File: src/rtl/div_unit.sv
// div_unit: multi-cycle radix-2 restoring RV32M divider (start/flush/op/dividend/divisor in; busy/done/result out)
module div_unit #(
  parameter int XLEN = 32
) (
  input  logic            clk,
  input  logic            rst,
  input  logic            start,
  input  logic            flush,
  input  logic [1:0]      op,
  input  logic [XLEN-1:0] dividend,
  input  logic [XLEN-1:0] divisor,
  output logic            busy,
  output logic            done,
  output logic [XLEN-1:0] result
);
  localparam int CW = $clog2(XLEN);
  typedef enum logic [1:0] {IDLE, CALC, DONE} state_t;
  state_t          state_q, state_d;
  logic            rem_sel_q, neg_q, sgn_q;
  logic [CW-1:0]   cnt_q;
  logic [XLEN-1:0] rem_q, quo_q, dvs_q, res_q;
  logic            sgn_op, a_neg, b_neg, div0, ovf, special, last, ge;
  logic [XLEN-1:0] abs_a, abs_b, spec_res, rem_n, quo_n, res_n;
  logic [XLEN:0]   sh, diff;
  always_comb begin
    sgn_op   = ~op[0];
    a_neg    = sgn_op & dividend[XLEN-1];
    b_neg    = sgn_op & divisor[XLEN-1];
    abs_a    = a_neg ? -dividend : dividend;
    abs_b    = b_neg ? -divisor : divisor;
    div0     = divisor == '0;
    ovf      = sgn_op & (dividend == {1'b1, {(XLEN-1){1'b0}}}) & (&divisor);
    special  = div0 | ovf;
    spec_res = div0 ? (op[1] ? dividend : '1) : (op[1] ? '0 : dividend);
    sh       = {rem_q, quo_q[XLEN-1]};
    diff     = sh - {1'b0, dvs_q};
    ge       = ~diff[XLEN];
    rem_n    = ge ? diff[XLEN-1:0] : sh[XLEN-1:0];
    quo_n    = {quo_q[XLEN-2:0], ge};
    res_n    = rem_sel_q ? (sgn_q ? -rem_n : rem_n) : (neg_q ? -quo_n : quo_n);
    last     = cnt_q == CW'(XLEN-1);
  end
  always_comb begin
    state_d = IDLE;
    if (!flush)
      state_d = state_q == IDLE ? (start ? (special ? DONE : CALC) : IDLE) :
                state_q == CALC ? (last ? DONE : CALC) : IDLE;
  end
  always_comb begin
    busy   = state_q == CALC;
    done   = state_q == DONE;
    result = res_q;
  end
  always_ff @(posedge clk) begin
    if (rst) begin
      state_q   <= IDLE;
      rem_sel_q <= 1'b0;
      neg_q     <= 1'b0;
      sgn_q     <= 1'b0;
      cnt_q     <= '0;
      rem_q     <= '0;
      quo_q     <= '0;
      dvs_q     <= '0;
      res_q     <= '0;
    end else begin
      state_q <= state_d;
      if (state_q == IDLE && start && !flush) begin
        rem_sel_q <= op[1];
        neg_q     <= a_neg ^ b_neg;
        sgn_q     <= a_neg;
        dvs_q     <= abs_b;
        rem_q     <= '0;
        quo_q     <= abs_a;
        cnt_q     <= '0;
        if (special) res_q <= spec_res;
      end else if (state_q == CALC && !flush) begin
        rem_q <= rem_n;
        quo_q <= quo_n;
        cnt_q <= cnt_q + 1'b1;
        if (last) res_q <= res_n;
      end
    end
  end
endmodule

File: config.mk
export PLATFORM = ihp-sg13g2
export DESIGN_NAME = div_unit
export DESIGN_NICKNAME = d
export VERILOG_FILES = /design/src/rtl/div_unit.sv
export SDC_FILE = /design/constraint.sdc
export NUM_CORES = 1
export LEC_CHECK = 0
export BUFFER_PORTS_ARGS = -buffer_cell sg13g2_buf_2
export CAP_MARGIN = 30
export CORE_MARGIN = 20
export CORE_UTILIZATION = 29
export DETAILED_ROUTE_END_ITERATION = 16
export PLACE_DENSITY = 0.47
export SKIP_LAST_GASP = 1
export SYNTH_ARGS = -nofsm -noshare
export SYNTH_HDL_FRONTEND = slang
export SYNTH_SLANG_ARGS = --single-unit
export TNS_END_PERCENT = 5
File: constraint.sdc
create_clock -name clk -period 2.8 [get_ports clk]
set_clock_uncertainty 0.1 [all_clocks]
set_input_delay 0.14 -clock clk [delete_from_list [all_inputs] [get_ports clk]]
set_output_delay 0.14 -clock clk [all_outputs]
set_load 0.01 [all_outputs]
==> impl_table.tex, run 1 <==
\begin{tabular}{lr}
\hline
Metric & Value \\
\hline
\multicolumn{2}{l}{\textbf{Status}} \\
Run status & finished, violations left \\
Violated checks & fanout limit, setup timing \\
\multicolumn{2}{l}{\textbf{Worst hold path}} \\
Type of the tightest min-delay check & in -> reg \\
\multicolumn{2}{l}{\textbf{Timing}} \\
Minimum clock period & 3.11 ns \\
Worst Max-Slew Pin Slew & 0.455 ns \\
Count of final max-slew check failures & 0 \\
Setup repair after global routing missed its margin & yes \\
Final clock period utilization by the worst path & 111\% \\
Endpoints failing hold & 0 \\
Setup slack of the critical path after layout & -0.312 ns \\
Final setup violation count & 29 \\
Relative slew slack & 81.9\% \\
Fmax & 321 MHz \\
Number of max-fanout violations in the final report & 1 \\
\multicolumn{2}{l}{\textbf{CTS}} \\
CTS tree & done \\
Root buffer cell & sg13g2\_buf\_16 \\
Number of H-tree branching levels & 5 \\
Buffers from clock root to sink, at most & 3 \\
Worst-skew pair later-pin latency & 0.30 ns \\
CTS Buf Count & 49 \\
CTS Sinks & 138 \\
Clock transition at the register clock pins on the worst setup and hold paths after CTS & 0.02 ns \\
\multicolumn{2}{l}{\textbf{Place}} \\
Worst slack at placement & -0.384 ns \\
Final GP Congestion & 0.504 \\
Post-DP HPWL & 54800 microns \\
Cell area reported after detailed placement & 0.0276 sq mm \\
Number of buffers inserted by port buffering & 103 \\
\multicolumn{2}{l}{\textbf{Die}} \\
Overall die area & 0.110 sq mm \\
Core Area & 0.0836 sq mm \\
Horizontal extent of the die & 331 microns \\
Number of primary I/O pins & 104 \\
Die Y-Extent & 331 microns \\
Starting utilization of the core area & 29.4\% \\
Number of placement rows & 76 \\
Tap Cells & 0 \\
\multicolumn{2}{l}{\textbf{Logic synthesis}} \\
Post-synthesis cell type with the largest combined area & sg13g2\_dfrbpq\_1 \\
Post-Syn Area per Cell & 12.2 sq um \\
Fraction of synthesized cell area taken by the top area cell type & 27.5\% \\
Post-Synthesis Cells & 2012 \\
Register area share after synthesis & 27.5\% \\
Distinct cell type count after synthesis & 40 \\
Area of the mapped netlist & 0.0246 sq mm \\
Ranking of synthesized cells by area & sg13g2\_dfrbpq\_1, sg13g2\_nor2\_1, sg13g2\_xnor2\_1 \\
Warning count from the yosys run & 1 \\
Prevailing post-synth register cell & sg13g2\_dfrbpq\_1 \\
Number of synthesized register bits & 138 \\
\multicolumn{2}{l}{\textbf{Detailed routing}} \\
Number of vias per cell after detailed routing & 5.73 \\
Vias & 14.6k \\
First-iteration detailed-routing DRC count & 874 \\
Residual antenna-violating net count after detailed routing & 0 \\
DRC violation count after routing & 0 \\
Final routed wirelength across all metal layers & 66900 microns \\
Per-cell routed wire length & 26.3 microns \\
Router iterations before antenna repair & 5 \\
\multicolumn{2}{l}{\textbf{Setup path}} \\
Crit start category & flip-flop \\
Critical path class & reg -> reg \\
Arrival time reported for the critical path endpoint & 3.18 ns \\
Critical-path maximum fanout & 4 \\
Critical Path RT & 2.87 ns \\
Endpoint type of the worst setup path & flip-flop \\
\multicolumn{2}{l}{\textbf{Global route}} \\
Via count of the first global-routing pass & 14.8k \\
First-pass GRT wire length & 99800 microns \\
Highest-utilization routing layer at the global route stage & Metal2 \\
Global-route track usage on Metal4 & 0.148\% \\
Gr usage total & 7.91\% \\
Number of antenna violations at the first check in global routing & 0 \\
Maximum number of pins on one net before global-route repair & 17 \\
Global-route Metal3 utilization & 13.3\% \\
Overflow left after global routing & 0 \\
GR Layer Usage Metal2 & 18.7\% \\
\multicolumn{2}{l}{\textbf{Final layout}} \\
Share of final-layout standard cells stronger than drive strength 1 & 9.97\% \\
Fin nets & 2609 \\
Finished Cell Area & 0.0307 sq mm \\
Antenna diode count & 0 \\
Syn-to-layout area delta & 24.9\% \\
\multicolumn{2}{l}{\textbf{Power}} \\
LEAKAGE & 3.43 uW \\
Maximum ir drop on the vdd rail & 8300 uV \\
Power Density & 256 mW/mm\^{}2 \\
\multicolumn{2}{l}{\textbf{Flow run}} \\
Max Cap Violations & 0 \\
\hline
\end{tabular}
power by group:
group	internal, uW	switching [uW]
Sequential	2760	51.4
Clock	2540	929
Combinational	691	866
repair_timing:
action / 4_1_cts / 5_1_grt
endpoints found under the hold margin: 21 / 1
endpoints found under the setup margin: 33 / 37
hold buffers: 20 / 1
setup buffers: 28 / 15
resized for setup: 21 / 9
gates cloned: 0 / 0
pin swaps: 27 / 29
cells in the final DEF (no fill, tap or decap), types with 10 or more instances in the layout:
cell                    n
sg13g2_and2_1          31
sg13g2_nand2_1        191
sg13g2_nor4_1          16
sg13g2_buf_8           16
sg13g2_nor3_1         109
sg13g2_or2_1           19
sg13g2_mux2_1          15
sg13g2_a22oi_1         16
sg13g2_a21o_1          24
sg13g2_xnor2_1        131
sg13g2_inv_1           65
sg13g2_xor2_1          58
sg13g2_o21ai_1        140
sg13g2_nand4_1         28
sg13g2_nor2b_1         45
sg13g2_a21oi_1        191
sg13g2_dlygate4sd3_1   21
sg13g2_or3_1           10
sg13g2_or4_1           10
sg13g2_nor2_1         293
sg13g2_buf_2          137
sg13g2_buf_16          50
sg13g2_a221oi_1        33
sg13g2_nand3_1         61
sg13g2_buf_1          435
sg13g2_tiehi          138
sg13g2_dfrbpq_1       130
sg13g2_and4_1          10
sg13g2_nand2b_1        61
registers in the layout, summed over array words and instances, names as in the netlist:
register   count
state_q        2
neg_q          1
sgn_q          1
quo_q         32
dvs_q         32
rem_sel_q      1
result        32
cnt_q          5
rem_q         32
cell usage after synthesis, drive strengths merged (16+ instances only):
library cell    n
nor3          114
nand3          61
a221oi         33
nand4          28
a21oi         198
o21ai         140
nand2b         63
dfrbpq        138
nor2          293
and2           32
nor2b          48
a22oi          16
nor4           25
xnor2         131
buf           280
a21o           25
or2            19
nand2         193
inv            57
xor2           58
cell type report:
cell class                 count  area [sq um]
clock buffer                  49          2220
sequential                   138          6770
clock inverter                10          54.4
multi-input combinational   1536         15000
fill                        5633         52900
inverter                      57           314
timing repair buffer         619          5300
tie                          138          1000
stage by stage:
stage,cells,util [%],hold WS (ns),TNS (ns),power (uW)
after floorplan,2149,-,0.192,-0.465,3850
after global placement,2426,33.0,0.193,-7.30,4270
after detailed placement,2426,33.0,0.194,-8.05,4270
after CTS,2533,36.5,0.00130,-3.82,7840
after global routing,2547,36.7,0.0165,-12.92,8150
final,2547,36.7,0.0378,-5.31,7850
worst paths after layout:
check / start / to / slack [ns] / cells after the start
hold reg to reg: result[25]$_SDFFE_PP0P_ / result[25]$_SDFFE_PP0P_ / 0.20 / 2
setup reg to reg: dvs_q[2]$_SDFFE_PP0P_ / result[29]$_SDFFE_PP0P_ / -0.31 / 21
setup / recovery: dvs_q[2]$_SDFFE_PP0P_ / result[29]$_SDFFE_PP0P_ / -0.31 / 21
hold / removal: divisor[18] / dvs_q[18]$_SDFFE_PP0P_ / 0.04 / 4
metal layers:
metal / routed length [microns] / vias up
Metal1: - / 7681
Metal2: 33800 / 6617
Metal3: 30700 / 303
Metal4: 2350 / 3
Metal5: 28 / -
critical path, cell delays in order (launching register included):
cell and delay [ns]:
sg13g2_dfrbpq_2 0.19, sg13g2_nand2b_1 0.09, sg13g2_a221oi_1 0.21, sg13g2_a21o_2 0.18, sg13g2_and3_2 0.16, sg13g2_o21ai_1 0.06
sg13g2_buf_2 0.10, sg13g2_buf_8 0.08, sg13g2_a21o_1 0.15, sg13g2_buf_1 0.08, sg13g2_a22oi_1 0.09, sg13g2_nand4_1 0.21
sg13g2_or4_1 0.25, sg13g2_a221oi_1 0.14, sg13g2_buf_2 0.15, sg13g2_and2_2 0.14, sg13g2_and4_1 0.17, sg13g2_nand3_1 0.10
sg13g2_buf_1 0.09, sg13g2_a21o_1 0.11, sg13g2_nand3_1 0.05, sg13g2_a221oi_1 0.08
cell families after synthesis:
family | after synthesis | share of synthesized area, %
AND/OR/NAND/NOR | 920 | 32.1
AO/OA/AOI/OAI | 412 | 16.5
buffers and inverters | 337 | 11.6
XOR/XNOR | 189 | 11.2
flip-flops | 138 | 27.5
multiplexers | 15 | 1.11
other | 1 | 0.0295
No activity file was read; power rests on OpenSTA's default activity.
==> inputs of run 2 (changes only) <==
- MAX_ROUTING_LAYER: not set -> Metal4
- SETUP_SLACK_MARGIN: not set -> 0.4
==> run 2 against run 1 <==
Compared with the run above:
- the run still ends with fanout limit, setup timing unresolved
- sequential power is essentially flat
- first-iteration DRC count decreased by 4.9%
- cell count decreased by 0.12%
- clock-buffer cell count is the same
- die area did not move
- register-to-register slack better by 0.06 ns
- via count rose by 0.23%
- hold slack improved by 0.0060 ns
- critical path depth is the same
- clock power is essentially flat
- setup slack improved by 0.057 ns
- sequential cell count unchanged
- critical path type unchanged
- largest cell class unchanged
==> impl_table.tex, run 2 (synthesis results as in run 1) <==
\begin{tabular}{lr}
\hline
Metric & Value \\
\hline
\multicolumn{2}{l}{\textbf{Detailed routing}} \\
Residual antenna-violating net count after detailed routing & 0 \\
Router iterations before antenna repair & 4 \\
Per-cell routed wire length & 26.3 microns \\
Vias & 14.6k \\
Final routed wirelength across all metal layers & 66900 microns \\
First-iteration detailed-routing DRC count & 831 \\
Number of vias per cell after detailed routing & 5.75 \\
DRC violation count after routing & 0 \\
\multicolumn{2}{l}{\textbf{Global route}} \\
First-pass GRT wire length & 100000 microns \\
Via count of the first global-routing pass & 14.9k \\
Number of antenna violations at the first check in global routing & 0 \\
Gr usage total & 11.0\% \\
Overflow left after global routing & 0 \\
Maximum number of pins on one net before global-route repair & 17 \\
\multicolumn{2}{l}{\textbf{Place}} \\
Final GP Congestion & 0.623 \\
Worst slack at placement & -0.384 ns \\
Number of buffers inserted by port buffering & 103 \\
Post-DP HPWL & 54800 microns \\
Cell area reported after detailed placement & 0.0276 sq mm \\
\multicolumn{2}{l}{\textbf{Timing}} \\
Setup slack of the critical path after layout & -0.256 ns \\
Relative slew slack & 82.5\% \\
Count of final max-slew check failures & 0 \\
Final clock period utilization by the worst path & 109\% \\
Setup repair after global routing missed its margin & yes \\
Number of max-fanout violations in the final report & 1 \\
Final setup violation count & 27 \\
Worst Max-Slew Pin Slew & 0.438 ns \\
Fmax & 327 MHz \\
Minimum clock period & 3.06 ns \\
Endpoints failing hold & 0 \\
\multicolumn{2}{l}{\textbf{Setup path}} \\
Path depth of the worst reg2reg path & 21 \\
Crit start category & flip-flop \\
Arrival time reported for the critical path endpoint & 3.11 ns \\
Beginning of the critical path & dvs\_q[17]\$\_SDFFE\_PP0P\_ \\
CP peak stage delay & 0.24 ns \\
Capture point of the critical path & result[29]\$\_SDFFE\_PP0P\_ \\
Reg-to-reg endpoint & result[29]\$\_SDFFE\_PP0P\_ \\
Count of buffering cells on the critical path with inverters included & 5 \\
Internal reg-to-reg setup slack & -0.26 ns \\
Path length in cells of the critical path & 21 \\
Critical Path RT & 2.85 ns \\
Beginning of the worst register-to-register path & dvs\_q[17]\$\_SDFFE\_PP0P\_ \\
Top Family by Delay on Critical Path & simple AND/OR/NAND/NOR gates \\
Critical-path maximum fanout & 4 \\
Critical path class & reg -> reg \\
Endpoint type of the worst setup path & flip-flop \\
Max stage delay cell, worst path & sg13g2\_or4\_1 \\
Cells along the critical path & xnor2\_1 -> nand4\_1 -> buf\_1 -> nor2\_1 -> and2\_1 -> o21ai\_1 -> buf\_2 -> buf\_2 -> a21o\_1 -> buf\_1 -> a22oi\_1 -> nand4\_1 -> or4\_1 -> a221oi\_1 -> buf\_2 -> and2\_2 -> and4\_1 -> nand3\_1 -> nand3\_1 -> nand3\_1 -> a221oi\_1 \\
\multicolumn{2}{l}{\textbf{Power}} \\
LEAKAGE & 3.43 uW \\
Power Density & 256 mW/mm\^{}2 \\
Maximum ir drop on the vdd rail & 8330 uV \\
\multicolumn{2}{l}{\textbf{Die}} \\
Overall die area & 0.110 sq mm \\
Die Y-Extent & 331 microns \\
Horizontal extent of the die & 331 microns \\
Starting utilization of the core area & 29.4\% \\
Tap Cells & 0 \\
Core Area & 0.0836 sq mm \\
Number of placement rows & 76 \\
Number of primary I/O pins & 104 \\
\multicolumn{2}{l}{\textbf{CTS}} \\
Clock transition at the register clock pins on the worst setup and hold paths after CTS & 0.02 ns \\
Worst-skew pair later-pin latency & 0.31 ns \\
CTS Buf Count & 49 \\
CTS tree & done \\
CTS Sinks & 138 \\
Root buffer cell & sg13g2\_buf\_16 \\
Number of H-tree branching levels & 5 \\
Buffers from clock root to sink, at most & 3 \\
\multicolumn{2}{l}{\textbf{Final layout}} \\
Finished Cell Area & 0.0306 sq mm \\
Most common cell after layout, fill and taps aside & sg13g2\_buf\_1 \\
Total area of multi-input combinational cells & 0.0150 sq mm \\
Share of final-layout standard cells stronger than drive strength 1 & 10.1\% \\
Syn-to-layout area delta & 24.7\% \\
Commonest non-fill, non-tap cells in the layout & sg13g2\_buf\_1, sg13g2\_nor2\_1, sg13g2\_nand2\_1, sg13g2\_a21oi\_1, sg13g2\_buf\_2 \\
Area taken by flip-flops and latches & 0.00677 sq mm \\
Antenna diode count & 0 \\
Fin nets & 2606 \\
Filler cells & 5646 \\
Core utilization of the finished layout & 36.7\% \\
\multicolumn{2}{l}{\textbf{Status}} \\
Violated checks & fanout limit, setup timing \\
Run status & finished, violations left \\
\multicolumn{2}{l}{\textbf{Flow run}} \\
Max Cap Violations & 0 \\
\multicolumn{2}{l}{\textbf{Worst hold path}} \\
Type of the tightest min-delay check & in -> reg \\
Hold path cells & 4 \\
\hline
\end{tabular}
## run 2: cell count changes in the layout (fill, tap and decap cells not counted), sizes merged
| cell | before | now |
|---|---|---|
| buf | 647 | 644 |
## run 2: how the worst min path moves through the flow
stage,from,endpoint
floorplan,result[21]$_SDFFE_PP0P_,result[21]$_SDFFE_PP0P_
global placement,result[21]$_SDFFE_PP0P_,result[21]$_SDFFE_PP0P_
detailed placement,result[25]$_SDFFE_PP0P_,result[25]$_SDFFE_PP0P_
CTS,dividend[9],quo_q[9]$_SDFFE_PP0P_
global route,divisor[15],dvs_q[15]$_SDFFE_PP0P_
finish,divisor[18],dvs_q[18]$_SDFFE_PP0P_
## run 2: what timing repair did
item	4_1_cts	5_1_grt
hold endpoints to repair	21	0
hold buffers	21	0
endpoints found under the setup margin	56	62
setup buffers	30	8
resized for setup	22	8
pin swaps	28	9
## run 2: worst reg2reg max path, stage delays in order (launching register included)
cell and delay [ns]:
sg13g2_dfrbpq_1 0.23, sg13g2_xnor2_1 0.14, sg13g2_nand4_1 0.14, sg13g2_buf_1 0.10, sg13g2_nor2_1 0.11, sg13g2_and2_1 0.13
sg13g2_o21ai_1 0.05, sg13g2_buf_2 0.09, sg13g2_buf_2 0.09, sg13g2_a21o_1 0.15, sg13g2_buf_1 0.08, sg13g2_a22oi_1 0.07
sg13g2_nand4_1 0.19, sg13g2_or4_1 0.24, sg13g2_a221oi_1 0.14, sg13g2_buf_2 0.15, sg13g2_and2_2 0.13, sg13g2_and4_1 0.18
sg13g2_nand3_1 0.10, sg13g2_nand3_1 0.06, sg13g2_nand3_1 0.10, sg13g2_a221oi_1 0.18
## run 2: per-stage QoR
stage                     total power [uW]  hold WS [ns]  instances  TNS, ns
after floorplan                       3850         0.192       2149   -0.465
after global placement                4270         0.193       2426    -7.30
after detailed placement              4270         0.194       2426    -8.05
after CTS                             7840       0.00130       2536    -3.75
after global routing                  8130       0.00874       2544   -11.33
final                                 7830        0.0439       2544    -3.94
## run 2: where the power goes
group          total, uW  switching (uW)  internal [uW]
Sequential          2810            51.7           2760
Clock               3480             934           2540
Combinational       1540             861            677
Total               7830            1850           5980
## run 2: routing by layer
layer	up-vias	track usage, %	wire length, microns
Metal1	7679	-	-
Metal2	6653	18.5	33600
Metal3	306	13.4	30800
Metal4	0	0.338	2440
Metal5	-	-	0
## run 2: layout make-up
cell class | count | share of cell area, %
repair buffers | 616 | 17.1
multi-input cells | 1536 | 49.1
inverters | 57 | 1.02
flip-flops and latches | 138 | 22.1
clock buffers | 49 | 7.26
tie cells | 138 | 3.27
clock inverters | 10 | 0.178
==> inputs of run 3 (changes only) <==
==> constraint.sdc (replaced) <==
create_clock -name clk -period 2.8 [get_ports clk]
set_clock_uncertainty 0.1 [all_clocks]
set_input_delay 0.56 -clock clk [delete_from_list [all_inputs] [get_ports clk]]
set_output_delay 0.56 -clock clk [all_outputs]
set_load 0.01 [all_outputs]
==> run 3 against run 2 <==
Compared with the run above:
- the flow still finishes with violations (fanout limit, setup timing)
- sequential power barely moved
- combinational power hardly changed
- global-route usage barely moved
- register-to-register slack got worse by 0.06 ns
- first-iteration DRC count fell by 7.7%
- cell count up 1.3%
- sequential cell count unchanged
- sequential share of layout area shrank 0.085 points
- clock-buffer cell count unchanged
- non-clock buffer count up 34
- critical path type unchanged
==> impl_table.tex, run 3 (synthesis results as in run 1) <==
\begin{tabular}{lr}
\hline
Metric & Value \\
\hline
\multicolumn{2}{l}{\textbf{Timing}} \\
Final setup violation count & 32 \\
Endpoints failing hold & 0 \\
Relative slew slack & 79.3\% \\
Minimum clock period & 3.12 ns \\
Fmax & 321 MHz \\
Hold\_ws & 0.201 ns \\
Number of max-fanout violations in the final report & 1 \\
Setup repair after global routing missed its margin & yes \\
Worst Max-Slew Pin Slew & 0.520 ns \\
Final clock period utilization by the worst path & 111\% \\
Count of final max-slew check failures & 0 \\
Setup slack of the critical path after layout & -0.315 ns \\
\multicolumn{2}{l}{\textbf{Final layout}} \\
Syn-to-layout area delta & 24.9\% \\
Finished Cell Area & 0.0307 sq mm \\
Filler cells & 5621 \\
Core utilization of the finished layout & 36.7\% \\
Fin nets & 2640 \\
Share of final-layout standard cells stronger than drive strength 1 & 9.97\% \\
Antenna diode count & 0 \\
Most common cell after layout, fill and taps aside & sg13g2\_buf\_1 \\
Commonest non-fill, non-tap cells in the layout & sg13g2\_buf\_1, sg13g2\_nor2\_1, sg13g2\_nand2\_1, sg13g2\_a21oi\_1, sg13g2\_buf\_2 \\
\multicolumn{2}{l}{\textbf{CTS}} \\
Hold-fix buffers at CTS & 0 \\
CTS Sinks & 138 \\
Worst-skew pair later-pin latency & 0.30 ns \\
Buffers from clock root to sink, at most & 3 \\
Number of H-tree branching levels & 5 \\
CTS tree & done \\
CTS Buf Count & 49 \\
Root buffer cell & sg13g2\_buf\_16 \\
Clock transition at the register clock pins on the worst setup and hold paths after CTS & 0.02 ns \\
\multicolumn{2}{l}{\textbf{Status}} \\
Run status & finished, violations left \\
Violated checks & fanout limit, setup timing \\
\multicolumn{2}{l}{\textbf{Place}} \\
Worst slack at placement & -0.543 ns \\
Cell area reported after detailed placement & 0.0282 sq mm \\
Final GP Congestion & 0.620 \\
Number of buffers inserted by port buffering & 103 \\
Post-DP HPWL & 55600 microns \\
\multicolumn{2}{l}{\textbf{Worst hold path}} \\
Type of the tightest min-delay check & reg -> reg \\
Worst hold path startpoint & result[21]\$\_SDFFE\_PP0P\_ \\
Worst Hold Endpoint & result[21]\$\_SDFFE\_PP0P\_ \\
Hold path cells & 2 \\
\multicolumn{2}{l}{\textbf{Global route}} \\
First-pass GRT wire length & 101000 microns \\
Maximum number of pins on one net before global-route repair & 17 \\
Overflow left after global routing & 0 \\
Via count of the first global-routing pass & 15.1k \\
Number of antenna violations at the first check in global routing & 0 \\
Gr usage total & 11.0\% \\
\multicolumn{2}{l}{\textbf{Setup path}} \\
CP peak stage delay & 0.20 ns \\
Reg-to-reg endpoint & result[30]\$\_SDFFE\_PP0P\_ \\
Endpoint type of the worst setup path & flip-flop \\
Arrival time reported for the critical path endpoint & 3.18 ns \\
Max stage delay cell, worst path & sg13g2\_and4\_1 \\
Critical-path maximum fanout & 5 \\
Critical Path RT & 2.87 ns \\
Internal reg-to-reg setup slack & -0.32 ns \\
Crit start category & flip-flop \\
Cell with the most instances on the worst path & sg13g2\_buf\_2 \\
Critical path class & reg -> reg \\
Path depth of the worst reg2reg path & 21 \\
Cells along the critical path & nand2b\_1 -> a221oi\_1 -> buf\_2 -> a21o\_2 -> and3\_2 -> o21ai\_1 -> a21oi\_2 -> xnor2\_1 -> buf\_2 -> buf\_2 -> buf\_2 -> a21o\_1 -> nand3\_1 -> a21oi\_2 -> and4\_1 -> and4\_1 -> nand3b\_1 -> buf\_1 -> mux2\_1 -> nand3\_1 -> a21oi\_1 \\
Beginning of the worst register-to-register path & dvs\_q[2]\$\_SDFFE\_PP0P\_ \\
\multicolumn{2}{l}{\textbf{Power}} \\
LEAKAGE & 3.42 uW \\
Maximum ir drop on the vdd rail & 4580 uV \\
Overall Power & 7830 uW \\
Power Density & 255 mW/mm\^{}2 \\
\multicolumn{2}{l}{\textbf{Die}} \\
Overall die area & 0.110 sq mm \\
Horizontal extent of the die & 331 microns \\
Die Y-Extent & 331 microns \\
Number of primary I/O pins & 104 \\
Number of placement rows & 76 \\
Starting utilization of the core area & 29.4\% \\
Core Area & 0.0836 sq mm \\
Tap Cells & 0 \\
\multicolumn{2}{l}{\textbf{Detailed routing}} \\
Per-cell routed wire length & 26.0 microns \\
DRC violation count after routing & 0 \\
Residual antenna-violating net count after detailed routing & 0 \\
Number of vias per cell after detailed routing & 5.70 \\
Router iterations before antenna repair & 4 \\
Vias & 14.7k \\
First-iteration detailed-routing DRC count & 767 \\
Final routed wirelength across all metal layers & 67000 microns \\
\multicolumn{2}{l}{\textbf{Flow run}} \\
Max Cap Violations & 0 \\
\hline
\end{tabular}
==> run 3: changes by cell type in the layout (fill, tap and decap cells not counted), moves of 7 or more <==
cell	delta
sg13g2_dlygate4sd3_1	-21
sg13g2_dfrbpq_1	+7
sg13g2_dfrbpq_2	-7
sg13g2_buf_1	+55
==> run 3: cell type report <==
class | count | area (sq um) | share of cell area, %
Clock inverter | 10 | 54.4 | 0.177
Sequential cell | 138 | 6760 | 22.0
Timing Repair Buffer | 650 | 5280 | 17.2
Clock buffer | 49 | 2220 | 7.24
Tie cell | 138 | 1000 | 3.26
Multi-Input combinational cell | 1536 | 15100 | 49.1
Inverter | 57 | 314 | 1.02
==> run 3: worst max-delay path, delay by kind of cell (launching register included) <==
kind,cells,cell delay (ns)
buffers and inverters,5,0.58
muxes,1,0.14
AOI/OAI and AO/OA,7,0.86
DFF,1,0.19
and+or+nand+nor,7,1.00
xor gates and xnor gates,1,0.12
==> run 3: per-stage QoR <==
stage          instances  TNS (ns)
6_report            2578     -5.91
5_1_grt             2578    -13.72
4_1_cts             2567     -5.61
3_5_place_dp        2500    -13.59
3_3_place_gp        2498    -12.08
2_1_floorplan       2149     -5.43
==> run 3: how the worst max path moves through the flow <==
| stage | start | cells after the start | slack [ns] | endpoint |
|---|---|---|---|---|
| floorplan | dividend[1] | 21 | -0.22 | result[29]$_SDFFE_PP0P_ |
| finish | dvs_q[2]$_SDFFE_PP0P_ | 21 | -0.32 | result[30]$_SDFFE_PP0P_ |
| detailed placement | divisor[0] | 22 | -0.54 | result[11]$_SDFFE_PP0P_ |
| global placement | dividend[1] | 21 | -0.41 | state_q[1]$_SDFF_PP0_ |
| global route | dvs_q[15]$_SDFFE_PP0P_ | 21 | -0.55 | result[22]$_SDFFE_PP0P_ |
| CTS | dvs_q[2]$_SDFFE_PP0P_ | 20 | -0.32 | result[30]$_SDFFE_PP0P_ |
==> run 3: timing repair <==
action                     4_1_cts  5_1_grt
setup buffers                    8       11
cloned                           0        0
setup endpoints to repair       53       77
resized for setup               10       11
pin swaps                       14       28
==> run 3: power by group <==
part	switching (uW)	total, uW	internal, uW
combinational	872	1550	674
clock	928	3470	2540
sequential	50.7	2810	2760
==> run 3: layer usage <==
layer	vias to the layer above	GRT usage, %	wire length (microns)	share of wire, %
Metal5	-	-	0	0
Metal4	0	0.121	1760	2.6
Metal3	270	13.5	30900	46
Metal2	6703	18.6	34300	51
Metal1	7733	-	-	-
